File: src/rtl/i2s_pkg.sv
// Shared I2S definitions used by the transmit and receive blocks.
package i2s_pkg;

  // Default frame geometry: 32 bclk periods per half-frame, 24-bit samples.
  localparam int I2S_SLOT_WIDTH  = 32;
  localparam int I2S_DATA_WIDTH  = 24;
  localparam int I2S_FIFO_DEPTH  = 4;
  localparam int I2S_SYNC_STAGES = 2;

  // lrclk level identifying each channel.
  localparam logic I2S_CH_LEFT  = 1'b0;
  localparam logic I2S_CH_RIGHT = 1'b1;

  // Saturating increment of a slot bit counter.
  function automatic logic [7:0] i2s_sat_inc(input logic [7:0] cnt, input logic [7:0] max_cnt);
    return (cnt >= max_cnt) ? max_cnt : cnt + 8'd1;
  endfunction

endpackage

File: src/rtl/i2s_rx_stream_sync_fifo.sv
// First-word-fall-through synchronous FIFO with full/empty flags.
// A write into a full FIFO is accepted when a read happens in the same cycle.
module sync_fifo #(
  parameter int width = 25,
  parameter int depth = 4
) (
  input  logic             clk,
  input  logic             reset,
  input  logic             wr_en,
  input  logic [width-1:0] wr_data,
  input  logic             rd_en,
  output logic [width-1:0] rd_data,
  output logic             full,
  output logic             empty
);

  localparam int AW = (depth > 1) ? $clog2(depth) : 1;

  logic [width-1:0] mem_q [depth];
  logic [AW-1:0]    wr_ptr_q;
  logic [AW-1:0]    rd_ptr_q;
  logic [AW:0]      count_q;
  logic             wr_ok;
  logic             rd_ok;

  assign empty   = (count_q == '0);
  assign full    = (count_q == (AW+1)'(depth));
  assign rd_ok   = rd_en & ~empty;
  assign wr_ok   = wr_en & (~full | rd_ok);
  assign rd_data = mem_q[rd_ptr_q];

  // Storage array write port.
  // NOTE: the data array has no reset; stale contents are never visible because
  //       readers only look at it while the FIFO is non-empty.
  always_ff @(posedge clk) begin
    if (wr_ok) begin
      mem_q[wr_ptr_q] <= wr_data;
    end
  end

  // Read/write pointers and occupancy; depth is a power of two so pointers wrap naturally.
  always_ff @(posedge clk or posedge reset) begin
    if (reset) begin
      wr_ptr_q <= '0;
      rd_ptr_q <= '0;
      count_q  <= '0;
    end else begin
      if (wr_ok) begin
        wr_ptr_q <= wr_ptr_q + AW'(1);
      end
      if (rd_ok) begin
        rd_ptr_q <= rd_ptr_q + AW'(1);
      end
      case ({wr_ok, rd_ok})
        2'b10:   count_q <= count_q + (AW+1)'(1);
        2'b01:   count_q <= count_q - (AW+1)'(1);
        default: count_q <= count_q;
      endcase
    end
  end

endmodule

File: src/rtl/i2s_rx_stream.sv
// I2S receiver: oversamples bclk/lrclk/sdata on clk, deserializes each slot
// MSB-first after the one-bit I2S delay and streams {channel, sample} words
// out of a small FWFT FIFO with valid/ready handshaking.
module i2s_rx_stream
  import i2s_pkg::*;
#(
  parameter int data_width  = I2S_DATA_WIDTH,
  parameter int slot_width  = I2S_SLOT_WIDTH,
  parameter int fifo_depth  = I2S_FIFO_DEPTH,
  parameter int sync_stages = I2S_SYNC_STAGES
) (
  input  logic                         clk,
  input  logic                         reset,
  input  logic                         bclk,
  input  logic                         lrclk,
  input  logic                         sdata,
  output logic signed [data_width-1:0] m_tdata,
  output logic                         m_tchannel,
  output logic                         m_tvalid,
  input  logic                         m_tready,
  output logic                         overflow,
  input  logic                         ovf_clear
);

  localparam int CNT_W = $clog2(slot_width);
  localparam logic [CNT_W-1:0] CNT_MAX  = CNT_W'(slot_width - 1);
  localparam logic [CNT_W-1:0] CNT_DATA = CNT_W'(data_width);
  localparam logic [CNT_W-1:0] CNT_LAST = CNT_W'(data_width - 1);

  // Pin synchronizers: three parallel chains of equal depth keep the pins aligned.
  logic [sync_stages-1:0] bclk_sync_q;
  logic [sync_stages-1:0] lr_sync_q;
  logic [sync_stages-1:0] sd_sync_q;
  logic                   bclk_s;
  logic                   lr_s;
  logic                   sd_s;

  // Edge detection.
  logic bclk_prev_q;
  logic rise_q;

  // Deserializer state.
  logic [CNT_W-1:0]      bit_cnt_q, bit_cnt_d;
  logic                  lr_prev_q, lr_prev_d;
  logic                  locked_q, locked_d;
  logic [data_width-1:0] shift_q, shift_d;
  logic                  push_q, push_d;
  logic [data_width:0]   word_q, word_d;

  // FIFO side.
  logic [data_width:0] fifo_rd_data;
  logic                fifo_full;
  logic                fifo_empty;
  logic                pop;
  logic                drop;
  logic                overflow_q;

  assign bclk_s = bclk_sync_q[sync_stages-1];
  assign lr_s   = lr_sync_q[sync_stages-1];
  assign sd_s   = sd_sync_q[sync_stages-1];

  // Shift the raw pins through the synchronizer chains.
  // NOTE: every clocked block uses non-blocking assignments so all flops sample
  //       pre-edge values regardless of evaluation order.
  always_ff @(posedge clk or posedge reset) begin
    if (reset) begin
      bclk_sync_q <= '0;
      lr_sync_q   <= '0;
      sd_sync_q   <= '0;
    end else begin
      bclk_sync_q <= {bclk_sync_q[sync_stages-2:0], bclk};
      lr_sync_q   <= {lr_sync_q[sync_stages-2:0], lrclk};
      sd_sync_q   <= {sd_sync_q[sync_stages-2:0], sdata};
    end
  end

  // Register a one-cycle pulse for each synchronized bclk rising edge.
  always_ff @(posedge clk or posedge reset) begin
    if (reset) begin
      bclk_prev_q <= 1'b0;
      rise_q      <= 1'b0;
    end else begin
      bclk_prev_q <= bclk_s;
      rise_q      <= bclk_s & ~bclk_prev_q;
    end
  end

  // Next-state logic of the deserializer, evaluated only on a bclk rise.
  // NOTE: every variable gets its hold value first so no path leaves one
  //       unassigned, which would otherwise infer a latch.
  always_comb begin
    bit_cnt_d = bit_cnt_q;
    lr_prev_d = lr_prev_q;
    locked_d  = locked_q;
    shift_d   = shift_q;
    push_d    = 1'b0;
    word_d    = word_q;
    if (rise_q) begin
      if (lr_s != lr_prev_q) begin
        // Slot boundary: this bit is the I2S delay bit; any partial word is discarded.
        bit_cnt_d = '0;
        lr_prev_d = lr_s;
        locked_d  = 1'b1;
        shift_d   = '0;
      end else begin
        bit_cnt_d = (bit_cnt_q == CNT_MAX) ? CNT_MAX : bit_cnt_q + CNT_W'(1);
        // Counts 1..data_width carry sample bits; the rest of the slot is padding.
        if (bit_cnt_q < CNT_DATA) begin
          shift_d = {shift_q[data_width-2:0], sd_s};
          if (bit_cnt_q == CNT_LAST) begin
            push_d = locked_q;
            word_d = {lr_prev_q, shift_d};
          end
        end
      end
    end
  end

  // Deserializer registers; the completed word is handed to the FIFO one cycle later.
  always_ff @(posedge clk or posedge reset) begin
    if (reset) begin
      bit_cnt_q <= '0;
      lr_prev_q <= 1'b0;
      locked_q  <= 1'b0;
      shift_q   <= '0;
      push_q    <= 1'b0;
      word_q    <= '0;
    end else begin
      bit_cnt_q <= bit_cnt_d;
      lr_prev_q <= lr_prev_d;
      locked_q  <= locked_d;
      shift_q   <= shift_d;
      push_q    <= push_d;
      word_q    <= word_d;
    end
  end

  assign pop  = m_tvalid & m_tready;
  assign drop = push_q & fifo_full & ~pop;

  sync_fifo #(
    .width (data_width + 1),
    .depth (fifo_depth)
  ) u_fifo (
    .clk     (clk),
    .reset   (reset),
    .wr_en   (push_q),
    .wr_data (word_q),
    .rd_en   (pop),
    .rd_data (fifo_rd_data),
    .full    (fifo_full),
    .empty   (fifo_empty)
  );

  // Sticky overflow flag; a drop in the same cycle as a clear keeps it set.
  always_ff @(posedge clk or posedge reset) begin
    if (reset) begin
      overflow_q <= 1'b0;
    end else if (drop) begin
      overflow_q <= 1'b1;
    end else if (ovf_clear) begin
      overflow_q <= 1'b0;
    end
  end

  // FWFT outputs; forced to zero while empty so reset and idle both read as 0.
  assign m_tvalid   = ~fifo_empty;
  assign m_tdata    = fifo_empty ? '0 : fifo_rd_data[data_width-1:0];
  assign m_tchannel = fifo_empty ? I2S_CH_LEFT : fifo_rd_data[data_width];
  assign overflow   = overflow_q;

endmodule

File: config.mk
export PLATFORM = asap7
export DESIGN_NAME = i2s_rx_stream
export DESIGN_NICKNAME = d
export VERILOG_FILES = /design/src/rtl/i2s_pkg.sv /design/src/rtl/i2s_rx_stream_sync_fifo.sv /design/src/rtl/i2s_rx_stream.sv
export SDC_FILE = /design/constraint.sdc
export NUM_CORES = 1
export LEC_CHECK = 0
export BUFFER_PORTS_ARGS = -buffer_cell BUFx2_ASAP7_75t_R
export CAP_MARGIN = 20
export CELL_PAD_IN_SITES_DETAIL_PLACEMENT = 1
export CELL_PAD_IN_SITES_GLOBAL_PLACEMENT = 1
export CORE_MARGIN = 0.75
export CORE_UTILIZATION = 25
export CORNER = WC
export CTS_BUF_LIST = BUFx8_ASAP7_75t_R BUFx16f_ASAP7_75t_R
export CTS_CLUSTER_SIZE = 14
export DETAILED_ROUTE_END_ITERATION = 16
export PLACE_DENSITY = 0.5
export SKIP_CTS_REPAIR_TIMING = 1
export SLEW_MARGIN = 30
export SYNTH_ARGS = -nofsm -noshare
export SYNTH_HDL_FRONTEND = slang
export SYNTH_HIERARCHICAL = 1
export SYNTH_MINIMUM_KEEP_SIZE = 0
export SYNTH_SLANG_ARGS = --single-unit
export TNS_END_PERCENT = 5
File: constraint.sdc
# times in ps, capacitances in fF
create_clock -name clk -period 500 [get_ports clk]
set_clock_uncertainty 20 [all_clocks]
set_input_delay 75 -clock clk [delete_from_list [all_inputs] [get_ports clk]]
set_output_delay 75 -clock clk [all_outputs]
set_load 1 [all_outputs]
## After elaboration in Yosys (flattened, before gate mapping)

Memory sizes are Yosys's and may differ from the RTL's.
Index checks and enable logic that the tools add are counted.

| cells by class | value |
|---|---|
| add/sub/neg operators | 5 |
| $lt $le $gt $ge | 1 |
| equality and inequality tests | 6 |
| multiplexer cells | 15 |
| bitwise operators | 12 |
| reduce and logical (&&, ||, !) cells | 7 |

Operators by type and width:

| operator | number |
|---|---|
| $mux W23 | 2 |
| $mux W24 | 1 |
| $eq A5 B5 Y1 const B | 2 |
| $mux W5 | 2 |
| $mux W1 | 9 |
| $and A1 B1 Y1 | 6 |
| $pmux W3 S2 | 1 |
| $reduce_bool A2 Y1 | 3 |
| $add A5 B1 Y5 const B | 1 |
| $lt A5 B5 Y1 const B | 1 |
| $not A1 Y1 | 5 |
| $add A2 B1 Y2 const B | 2 |
| $reduce_and A2 Y1 | 2 |
| $reduce_and A4 Y1 | 1 |
| $add A3 B1 Y3 const B | 1 |
| $eq A3 B3 Y1 const B | 1 |
| $logic_not A3 Y1 | 1 |
| $sub A3 B1 Y3 const B | 1 |
| $eq A2 B1 Y1 const B | 1 |
| $eq A2 B2 Y1 const B | 1 |
| $ne A1 B1 Y1 | 1 |
| $or A1 B1 Y1 | 1 |

| word-level totals | value |
|---|---|
| register bits | 72 |
| memory bits (writable) | 100 |
| input bits | 7 |
| output and inout port bits | 27 |
| memories | 1 |

Memory list:

| name | depth | bits a word | rd ports | clocked after memory_dff | wr ports | line | text |
|---|---|---|---|---|---|---|---|
| u_fifo.mem_q | 4 | 25 | 1 | 0 | 1 | i2s_rx_stream_sync_fifo.sv:19 | `logic [width-1:0] mem_q [depth];` |

## Depth between registers and ports, before layout

Gate-level depths: netlist of run 1.

| depth | value |
|---|---|
| word-level depth | 8 |
| gate-level depth with buffers | 11 |
| gate-level depth less buffers | 7 |

## By module

Netlist of run 1, hierarchy kept.

By module, submodules not included:

| module | instances | cells an instance | area an instance (sq um) | seq. area each (sq um) |
|---|---|---|---|---|
| sync_fifo | 1 | 572 | 73.177 | 31.814 |
| i2s_rx_stream | 1 | 288 | 44.834 | 24.640 |

## Worst setup path before layout of run 1

OpenSTA, ideal clock, no wires.

| timing path | value |
|---|---|
| kind | register to register |
| start | register u_fifo.count_q[0] |
| end | memory u_fifo.mem_q[1][10] |
| setup time | 28.1 ps |
| arrival time | 512.6 ps |
| required time | 451.9 ps |
| path slack | -60.7 ps |
| stages on the path, launching flop included | 11 |
| clock period less this slack | 560.7 ps |
| cells stage by stage | DFFASRHQNx1 -> AND3x1 -> BUFx2 -> INVx1 -> AND2x2 -> OR2x2 -> OA211x2 -> BUFx6f -> NAND2x2 -> BUFx6f -> AO21x2 |

| between the ends | value |
|---|---|
| longest elaborated chain between the ends | 8 |

Ends and longest elaborated chain:

| what | line | text |
|---|---|---|
| start, declared | i2s_rx_stream_sync_fifo.sv:22 | `logic [AW:0] count_q;` |
| start signal, assigned | i2s_rx_stream_sync_fifo.sv:55 | `2'b10: count_q <= count_q + (AW+1)'(1);` |
| start signal, assigned | i2s_rx_stream_sync_fifo.sv:56 | `2'b01: count_q <= count_q - (AW+1)'(1);` |
| start signal, assigned | i2s_rx_stream_sync_fifo.sv:57 | `default: count_q <= count_q;` |
| $logic_not A3 Y1 | i2s_rx_stream_sync_fifo.sv:26 | `assign empty = (count_q == '0);` |
| via fifo_empty | i2s_rx_stream.sv:53 | `logic fifo_empty;` |
| $not A1 Y1 | i2s_rx_stream.sv:167 | `assign m_tvalid = ~fifo_empty;` |
| $and A1 B1 Y1 | i2s_rx_stream.sv:138 | `assign pop = m_tvalid & m_tready;` |
| via pop | i2s_rx_stream.sv:54 | `logic pop;` |
| $and A1 B1 Y1 | i2s_rx_stream_sync_fifo.sv:28 | `assign rd_ok = rd_en & ~empty;` |
| $or A1 B1 Y1 | i2s_rx_stream_sync_fifo.sv:29 | `assign wr_ok = wr_en & (~full \| rd_ok);` |
| $and A1 B1 Y1 | i2s_rx_stream_sync_fifo.sv:29 |  |
| $mux W1 | i2s_rx_stream_sync_fifo.sv:36 | `if (wr_ok) begin` |
| $mux W1 (implied by the code) | i2s_rx_stream_sync_fifo.sv:37 | `mem_q[wr_ptr_q] <= wr_data;` |
| end, declared | i2s_rx_stream_sync_fifo.sv:19 |  |

The timed path passes the listed nets, and every way through them passes these cells.

## Worst setup path in the final report of run 1

| timing path | value |
|---|---|
| start | register u_fifo.rd_ptr_q[0] |
| end | output port m_tdata[15] |

| between the ends | value |
|---|---|
| longest elaborated chain between the ends | 2 |

Ends and longest elaborated chain:

| what | line | text |
|---|---|---|
| start, declared | i2s_rx_stream_sync_fifo.sv:21 | `logic [AW-1:0] rd_ptr_q;` |
| start signal, assigned | i2s_rx_stream_sync_fifo.sv:52 | `rd_ptr_q <= rd_ptr_q + AW'(1);` |
| $mem_v2 Z4 W25 | -- |  |
| via fifo_rd_data[15] | i2s_rx_stream.sv:51 | `logic [data_width:0] fifo_rd_data;` |
| $mux W24 | i2s_rx_stream.sv:168 | `assign m_tdata = fifo_empty ? '0 : fifo_rd_data[data_width-1:0];` |
| end, declared | i2s_rx_stream.sv:17 | `output logic signed [data_width-1:0] m_tdata,` |

The timed path passes the listed nets, and every way through them passes these cells.

==> reports/metrics.yaml, run 1 <==
status:
  outcome: "finished with violations"
  violations: "negative setup slack"
synthesis:
  post_synth_instance_area_um2: 118
  synth-seq-cells: 172
  yosysSeqAreaShare_pct: 47.8
  synth_cell_type_count: 35
  synthArstFlopShare_pct: 41.9
  synth_ff_type: "DFFHQNx1_ASAP7_75t_R"
  synth.avg_cell_area_um2: 0.137
  synthesized_netlist_cell_count: 860
  synth_warnings: 33
detailed_routing:
  detail_route.iter0.violations: 169
  drt_wl_total_mm: 2.45
  post_drt_via_cell_ratio: 6.65
  detailroute.via_count: 7611
  antenna_violating_nets_post_route: 0
  route.detailed.wl_per_inst_um: 2.14
  drt_drc_violations_left: 0
  drt_first_pass_iters: 4
clock_network:
  root_buffer: "BUFx8_ASAP7_75t_R"
  h_tree_lvl_count: 4
  cts_sinks: 172
  clockBufferDepth: 2
  worst_skew_pair.late_latency_ps: 118
  numCtsBuffers: 17
  reg_clk_slew_reported_paths_ps: 20
  cts_tree: "built"
sta:
  grt_setup_unrepaired: "yes"
  maxClockFrequency_ghz: 1.75
  fin_setup_tns_ps: -1652
  period_needed_ps: 572
  final_worst_slack_ps: -72.5
  slew_headroom_pct: 48.0
  hold_violations: 0
  timing.final.setup_violations: 25
  final_max_slew_viol_count: 0
  min_period_over_period_pct: 114
  finalHoldWorstSlack_ps: 15.9
  timing_worst_slew_pin_value_ps: 166
pwr:
  leakagePower_uw: 1.70
  power.density_nw_per_um2: 6660
  peakVddDrop_mv: 4.79
global_routing:
  grt_first_pass_wirelength_mm: 3.81
  global_route.usage.m3_pct: 11.0
  groute.layer.m2.usage_pct: 13.8
  grt_use_m4_pct: 1.81
  grt.overflow.total: 0
  vias_in_the_first_global_route: 6991
  busiest_layer: "M2"
  grtUsageTotal_pct: 5.78
  largest_net_degree_at_the_start_of_global_routing: 37
place:
  placed_cells_incl_taps: 1096
  numPortBuffers: 33
  dp.final_hpwl_mm: 1.60
  routabilityCongestion: 0.521
worst_setup_path:
  critical-path-top-cell-by-count: "BUFx6f_ASAP7_75t_R"
  timing.critical_path.from_type: "register"
  critPathKind: "reg -> out"
  cp.required_ps: 405
  critical_path_peak_fanout: 12
  worst_path_dominant_cell_family: "buffers and inverters"
  critical_path_arrival_ps: 477
  slowest_delay_ps: 95
  crit_chain: "BUFx6f -> BUFx6f -> NAND2x1 -> OA211x2 -> AO21x1 -> AND2x2 -> BUFx2"
  critical-path-slowest-cell: "DFFASRHQNx1_ASAP7_75t_R"
  setup.worst_path.end_class: "primary output"
  crit_buf_inv: 3
floorplan:
  row_count: 80
  num_io_pins: 34
  die-area_um2: 539
  fp.dieH_um: 23.2
  placeableCoreArea_um2: 469
  floorplan.initialDensity_pct: 25.2
  die_w_um: 23.2
final_layout:
  layout_overhead_on_the_synthesized_area_pct: 15.5
  drive_gt1_share_pct: 33.1
  diodes: 0
  post_layout_cell_count: 1144
  utilization_pct: 29.1
  final_nets: 978
hold_path:
  hp-class: "in -> async"
job:
  maxcap_viol_count: 0
area by class of cell:
cell class                 count  area (um2)
fill                        2440         333
clock buffer                  22        6.77
multi-input combinational    493        49.6
tap                          160        4.67
timing repair buffer          93        8.57
sequential                   172        56.5
clock inverter                10        1.65
tie                           72        3.15
inverter                     122        5.42
synth_stat cells, types with 3 or more instances:
cell,count,area share [%]
AND4x1_ASAP7_75t_R,3,0.26
OR5x1_ASAP7_75t_R,21,2.1
DFFASRHQNx1_ASAP7_75t_R,72,23
INVx1_ASAP7_75t_R,121,4.5
NOR2x1_ASAP7_75t_R,28,2.1
XNOR2x2_ASAP7_75t_R,5,0.68
OA211x2_ASAP7_75t_R,28,2.8
BUFx3_ASAP7_75t_R,8,0.59
AO21x2_ASAP7_75t_R,40,3.5
OR5x2_ASAP7_75t_R,5,0.56
NAND2x1_ASAP7_75t_R,81,6.0
DFFHQNx1_ASAP7_75t_R,100,25
AND3x1_ASAP7_75t_R,55,4.1
AO21x1_ASAP7_75t_R,63,4.7
BUFx6f_ASAP7_75t_R,18,2.2
NAND2x2_ASAP7_75t_R,3,0.37
BUFx2_ASAP7_75t_R,45,2.8
OR3x1_ASAP7_75t_R,8,0.59
AND2x2_ASAP7_75t_R,31,2.3
OAI21x1_ASAP7_75t_R,5,0.49
OA21x2_ASAP7_75t_R,79,6.8
OAI22x1_ASAP7_75t_R,24,3.0
where the power goes:
group | internal, uW | switching [uW]
Clock | 237 | 148
Sequential | 276 | 4.00
Combinational | 125 | 117
Total | 638 | 269
cell usage in the layout, fill, tap and decap left out, types with 8 or more instances in the layout:
| master | count |
|---|---|
| TIEHIx1_ASAP7_75t_R | 72 |
| AO21x2_ASAP7_75t_R | 40 |
| BUFx3_ASAP7_75t_R | 13 |
| OR3x1_ASAP7_75t_R | 8 |
| AO21x1_ASAP7_75t_R | 63 |
| OAI22x1_ASAP7_75t_R | 24 |
| OR5x1_ASAP7_75t_R | 21 |
| DFFHQNx1_ASAP7_75t_R | 100 |
| AND3x1_ASAP7_75t_R | 54 |
| INVx1_ASAP7_75t_R | 119 |
| NOR2x1_ASAP7_75t_R | 28 |
| AND2x2_ASAP7_75t_R | 30 |
| BUFx2_ASAP7_75t_R | 64 |
| NAND2x1_ASAP7_75t_R | 80 |
| DFFASRHQNx1_ASAP7_75t_R | 72 |
| BUFx16f_ASAP7_75t_R | 20 |
| BUFx6f_ASAP7_75t_R | 11 |
| OA21x2_ASAP7_75t_R | 79 |
| OA211x2_ASAP7_75t_R | 28 |
metal layers:
metal  vias up  wire, um
M7           -         0
M6           0         0
M5           0        51
M4          40        97
M3         164      1150
M2        4401      1150
M1        3006         -
tightest hold or removal path, stage by stage:
cell	delay, ps
BUFx2_ASAP7_75t_R	23
BUFx2_ASAP7_75t_R	26
BUFx2_ASAP7_75t_R	30
INVx1_ASAP7_75t_R	47
path summary, 6_finish.rpt:
kind | start | endpoint | slack (ps) | depth (start not counted)
worst min register to register | lr_sync_q[0]$_DFF_PP0_ | lr_sync_q[1]$_DFF_PP0_ | 43 | 1
worst max register to register | u_fifo/count_q[0]$_DFFE_PP0P_ | u_fifo/mem_q[1][16]$_DFFE_PP_ | 16 | 8
worst max-delay path | u_fifo/rd_ptr_q[0]$_DFFE_PP0P_ | m_tdata[15] | -72 | 7
min in group clk | ovf_clear | overflow$_DFFE_PP0P_ | 17 | 5
max in group asynchronous | reset | shift_q[4]$_DFFE_PP0P_ | 284 | 5
worst min-delay path | reset | u_fifo/rd_ptr_q[0]$_DFFE_PP0P_ | 16 | 4
sequential cells by signal, indices dropped and copies added (netlist names):
signal / flops
bclk_prev_q: 1
bclk_sync_q: 2
bit_cnt_q: 5
locked_q: 1
lr_prev_q: 1
lr_sync_q: 2
overflow: 1
push_q: 1
rise_q: 1
sd_sync_q: 2
shift_q: 23
u_fifo/count_q: 3
u_fifo/mem_q: 100
u_fifo/rd_ptr_q: 2
u_fifo/wr_ptr_q: 2
word_q: 25
stage by stage:
stage | area (um2) | power (uW) | setup WS, ps
global placement | 126 | 519 | 18.4
CTS | 134 | 905 | -109
finish | 136 | 909 | -72.5
floorplan | 121 | 470 | -26.5
global route | 136 | 942 | -92.6
detailed placement | 126 | 519 | 11.8
cell families after synthesis:
logic type      Yosys count  share of synthesized area [%]
buf+inv                 193                           10.1
simple gates            241                           19.1
compound gates          245                           21.9
flops                   172                           47.8
xor+xnor                  7                          0.951
other cells               2                         0.0741
Note: power is estimated with default switching activity, not from simulation.
==> inputs of run 2 (changes only) <==
--- a/config.mk
+++ b/config.mk
@@ -15,7 +15,7 @@
 export CTS_BUF_LIST = BUFx8_ASAP7_75t_R BUFx16f_ASAP7_75t_R
 export CTS_CLUSTER_SIZE = 14
 export DETAILED_ROUTE_END_ITERATION = 16
-export PLACE_DENSITY = 0.5
+export PLACE_DENSITY = 0.49
 export SKIP_CTS_REPAIR_TIMING = 1
 export SLEW_MARGIN = 30
 export SYNTH_ARGS = -nofsm -noshare
==> constraint.sdc (replaced) <==
# times in ps, capacitances in fF
create_clock -name clk -period 610 [get_ports clk]
set_clock_uncertainty 20 [all_clocks]
set_input_delay 91.5 -clock clk [delete_from_list [all_inputs] [get_ports clk]]
set_output_delay 91.5 -clock clk [all_outputs]
set_load 1 [all_outputs]
==> run 2 against run 1 <==
Compared with the run above:
- the run now ends clean
- critical path type unchanged
- combinational power shrank 27%
- non-clock buffer count shrank 18
- largest cell class unchanged
- sequential share of layout area grew 1.2 points
- worst setup slack gained 89 ps
- first-iteration DRC count shrank 15%
- clock power shrank 22%
- register-to-register slack gained 60 ps
==> reports/metrics.yaml, run 2 (same netlist as run 1, synthesis figures left out) <==
final_layout:
  max_ffs_per_register: 100  # unchanged
  regMostFlops: "u_fifo/mem_q"
  diodes: 0  # unchanged
  final_cell_area_um2: 133  # -2.7%
  utilization_pct: 28.3  # -0.80 points
  most_common_library_cell_in_the_layout_ignoring_fill_and_taps: "INVx1_ASAP7_75t_R"
  top_regs: "u_fifo/mem_q: 100 flops, word_q: 25 flops, shift_q: 23 flops"
  mostFrequentLayoutCells: "INVx1_ASAP7_75t_R (124), DFFHQNx1_ASAP7_75t_R (100), NAND2x1_ASAP7_75t_R (81)"
  layout_overhead_on_the_synthesized_area_pct: 12.4
  drive_gt1_share_pct: 31.1  # -2.0 points
  final_nets: 960  # -1.8%
hold_path:
  hp-class: "in -> reg"
  hold_path.startpoint: "ovf_clear"
worst_setup_path:
  cp.required_ps: 499  # +93 ps
  critical_path_peak_fanout: 21  # +9
  slowest_delay_ps: 87  # -8 ps
  critPathKind: "reg -> out"
  timing.critical_path.from_type: "register"
  setup.worst_path.end_class: "primary output"
  rr_startpoint: "u_fifo/count_q[1]$_DFFE_PP0P_"
  startpoint: "u_fifo/rd_ptr_q[0]$_DFFE_PP0P_"
  critical-path-slowest-cell: "DFFASRHQNx1_ASAP7_75t_R"
  critical_path_arrival_ps: 482  # +4 ps
  crit_chain: "BUFx6f -> BUFx5 -> NAND2x1 -> OA211x2 -> AO21x1 -> AND2x2 -> BUFx2"
clock_network:
  cts_sinks: 172  # unchanged
  worst_skew_pair.late_latency_ps: 120  # +2 ps
  numCtsBuffers: 17  # unchanged
  clockBufferDepth: 2  # unchanged
  root_buffer: "BUFx8_ASAP7_75t_R"
  cts_tree: "built"
  h_tree_lvl_count: 4  # unchanged
  reg_clk_slew_reported_paths_ps: 21  # about the same
detailed_routing:
  drt_drc_violations_left: 0  # unchanged
  routed-wl-m3_mm: 1.19  # +3.5%
  detailroute.via_count: 7476  # -1.8%
  detail_route.iter0.violations: 144  # -15%
  drt_wl_total_mm: 2.48  # +1.1%
  post_drt_via_cell_ratio: 6.65  # -0.11%
  routedLengthm2_mm: 1.15  # -0.17%
  route.detailed.wl_per_inst_um: 2.20  # +2.8%
  antenna_violating_nets_post_route: 0  # unchanged
  total_length_of_routed_m4_wires_um: 89  # -8.2%
  drt_first_pass_iters: 4  # unchanged
global_routing:
  largest_net_degree_at_the_start_of_global_routing: 51  # +38%
  grt.overflow.total: 0  # unchanged
  grt_first_pass_wirelength_mm: 3.86  # +1.3%
  grtUsageTotal_pct: 5.84  # +0.057 points
  vias_in_the_first_global_route: 7017  # +0.37%
sta:
  hold_violations: 0  # unchanged
  grt_setup_unrepaired: "yes"
  maxClockFrequency_ghz: 1.69
  timing.final.setup_violations: 0  # -100%
  slew_headroom_pct: 38.3  # -9.7 points
  min_period_over_period_pct: 97.3
  period_needed_ps: 593
  timing_worst_slew_pin_value_ps: 197  # +31.2 ps
  final_max_slew_viol_count: 0  # unchanged
  fin_setup_tns_ps: 0  # +1652 ps
place:
  numPortBuffers: 33  # unchanged
  dpl-instance-area_um2: 124  # -1.5%
  routabilityCongestion: 0.518  # -0.61%
  dp.final_hpwl_mm: 1.59  # -1.1%
floorplan:
  die-area_um2: 539  # unchanged
  fp.dieH_um: 23.2  # unchanged
  row_count: 80  # unchanged
  placeableCoreArea_um2: 469  # unchanged
  floorplan.initialDensity_pct: 25.2  # unchanged
  num_io_pins: 34  # unchanged
  die_w_um: 23.2  # unchanged
pwr:
  power.density_nw_per_um2: 5370  # -19%
  leakagePower_uw: 1.62  # -5.1%
  totalPowerFinal_uw: 712  # -22%
  peakVddDrop_mv: 2.63  # -45%
job:
  maxcap_viol_count: 0  # unchanged
status:
  outcome: "complete, no violations"
-- run 2: final timing paths --
| check | end | slack, ps | depth (start not counted) |
|---|---|---|---|
| max | m_tchannel | 17 | 7 |
| min | overflow$_DFFE_PP0P_ | 7 | 4 |
| max reg2reg | u_fifo/mem_q[3][10]$_DFFE_PP_ | 77 | 8 |
| min reg2reg | bclk_prev_q$_DFF_PP0_ | 45 | 1 |
| max in group asynchronous | shift_q[22]$_DFFE_PP0P_ | 401 | 4 |
| min in group asynchronous | overflow$_DFFE_PP0P_ | 21 | 3 |
-- run 2: layer usage --
layer	global-route usage, %	up-vias	share of wire [%]
M1	-	2969	-
M2	13.8	4309	47
M3	11.2	152	48
M4	2.09	42	3.6
M5	1.55	2	1.9
M6	0	2	0
M7	0	-	0
-- run 2: worst max-delay path: cells and delay by family, from the launching register on --
family                 cells  cell delay (ps)
buffers and inverters      3              125
AO/OA/AOI/OAI              2               91
flip-flops                 1               87
AND/OR/NAND/NOR            2               50
-- run 2: area by class of cell --
cell class	count	area (um2)
fillers	2414	336
well taps	160	4.67
multi-input cells	493	49.5
repair buffers	75	6.05
tie cells	72	3.15
inverters	122	5.38
clock inverters	7	0.408
flip-flops and latches	172	56.5
clock buffers	24	6.97
-- run 2: metrics by stage --
| step | hold slack, ps | cells | setup slack, ps |
|---|---|---|---|
| final | 7.30 | 1125 | 16.7 |
| after CTS | -50.3 | 1110 | -50.8 |
| after global placement | 47.8 | 1079 | 78.3 |
| after detailed placement | 48.3 | 1079 | 78.7 |
| after floorplan | 47.2 | 930 | 49.3 |
| after global routing | 3.42 | 1125 | -1.16 |
-- run 2: power breakdown --
group | total, uW | internal (uW) | switching (uW)
clock network | 302 | 193 | 109
logic | 178 | 87.7 | 89.4
registers | 232 | 226 | 5.06
total | 712 | 507 | 204
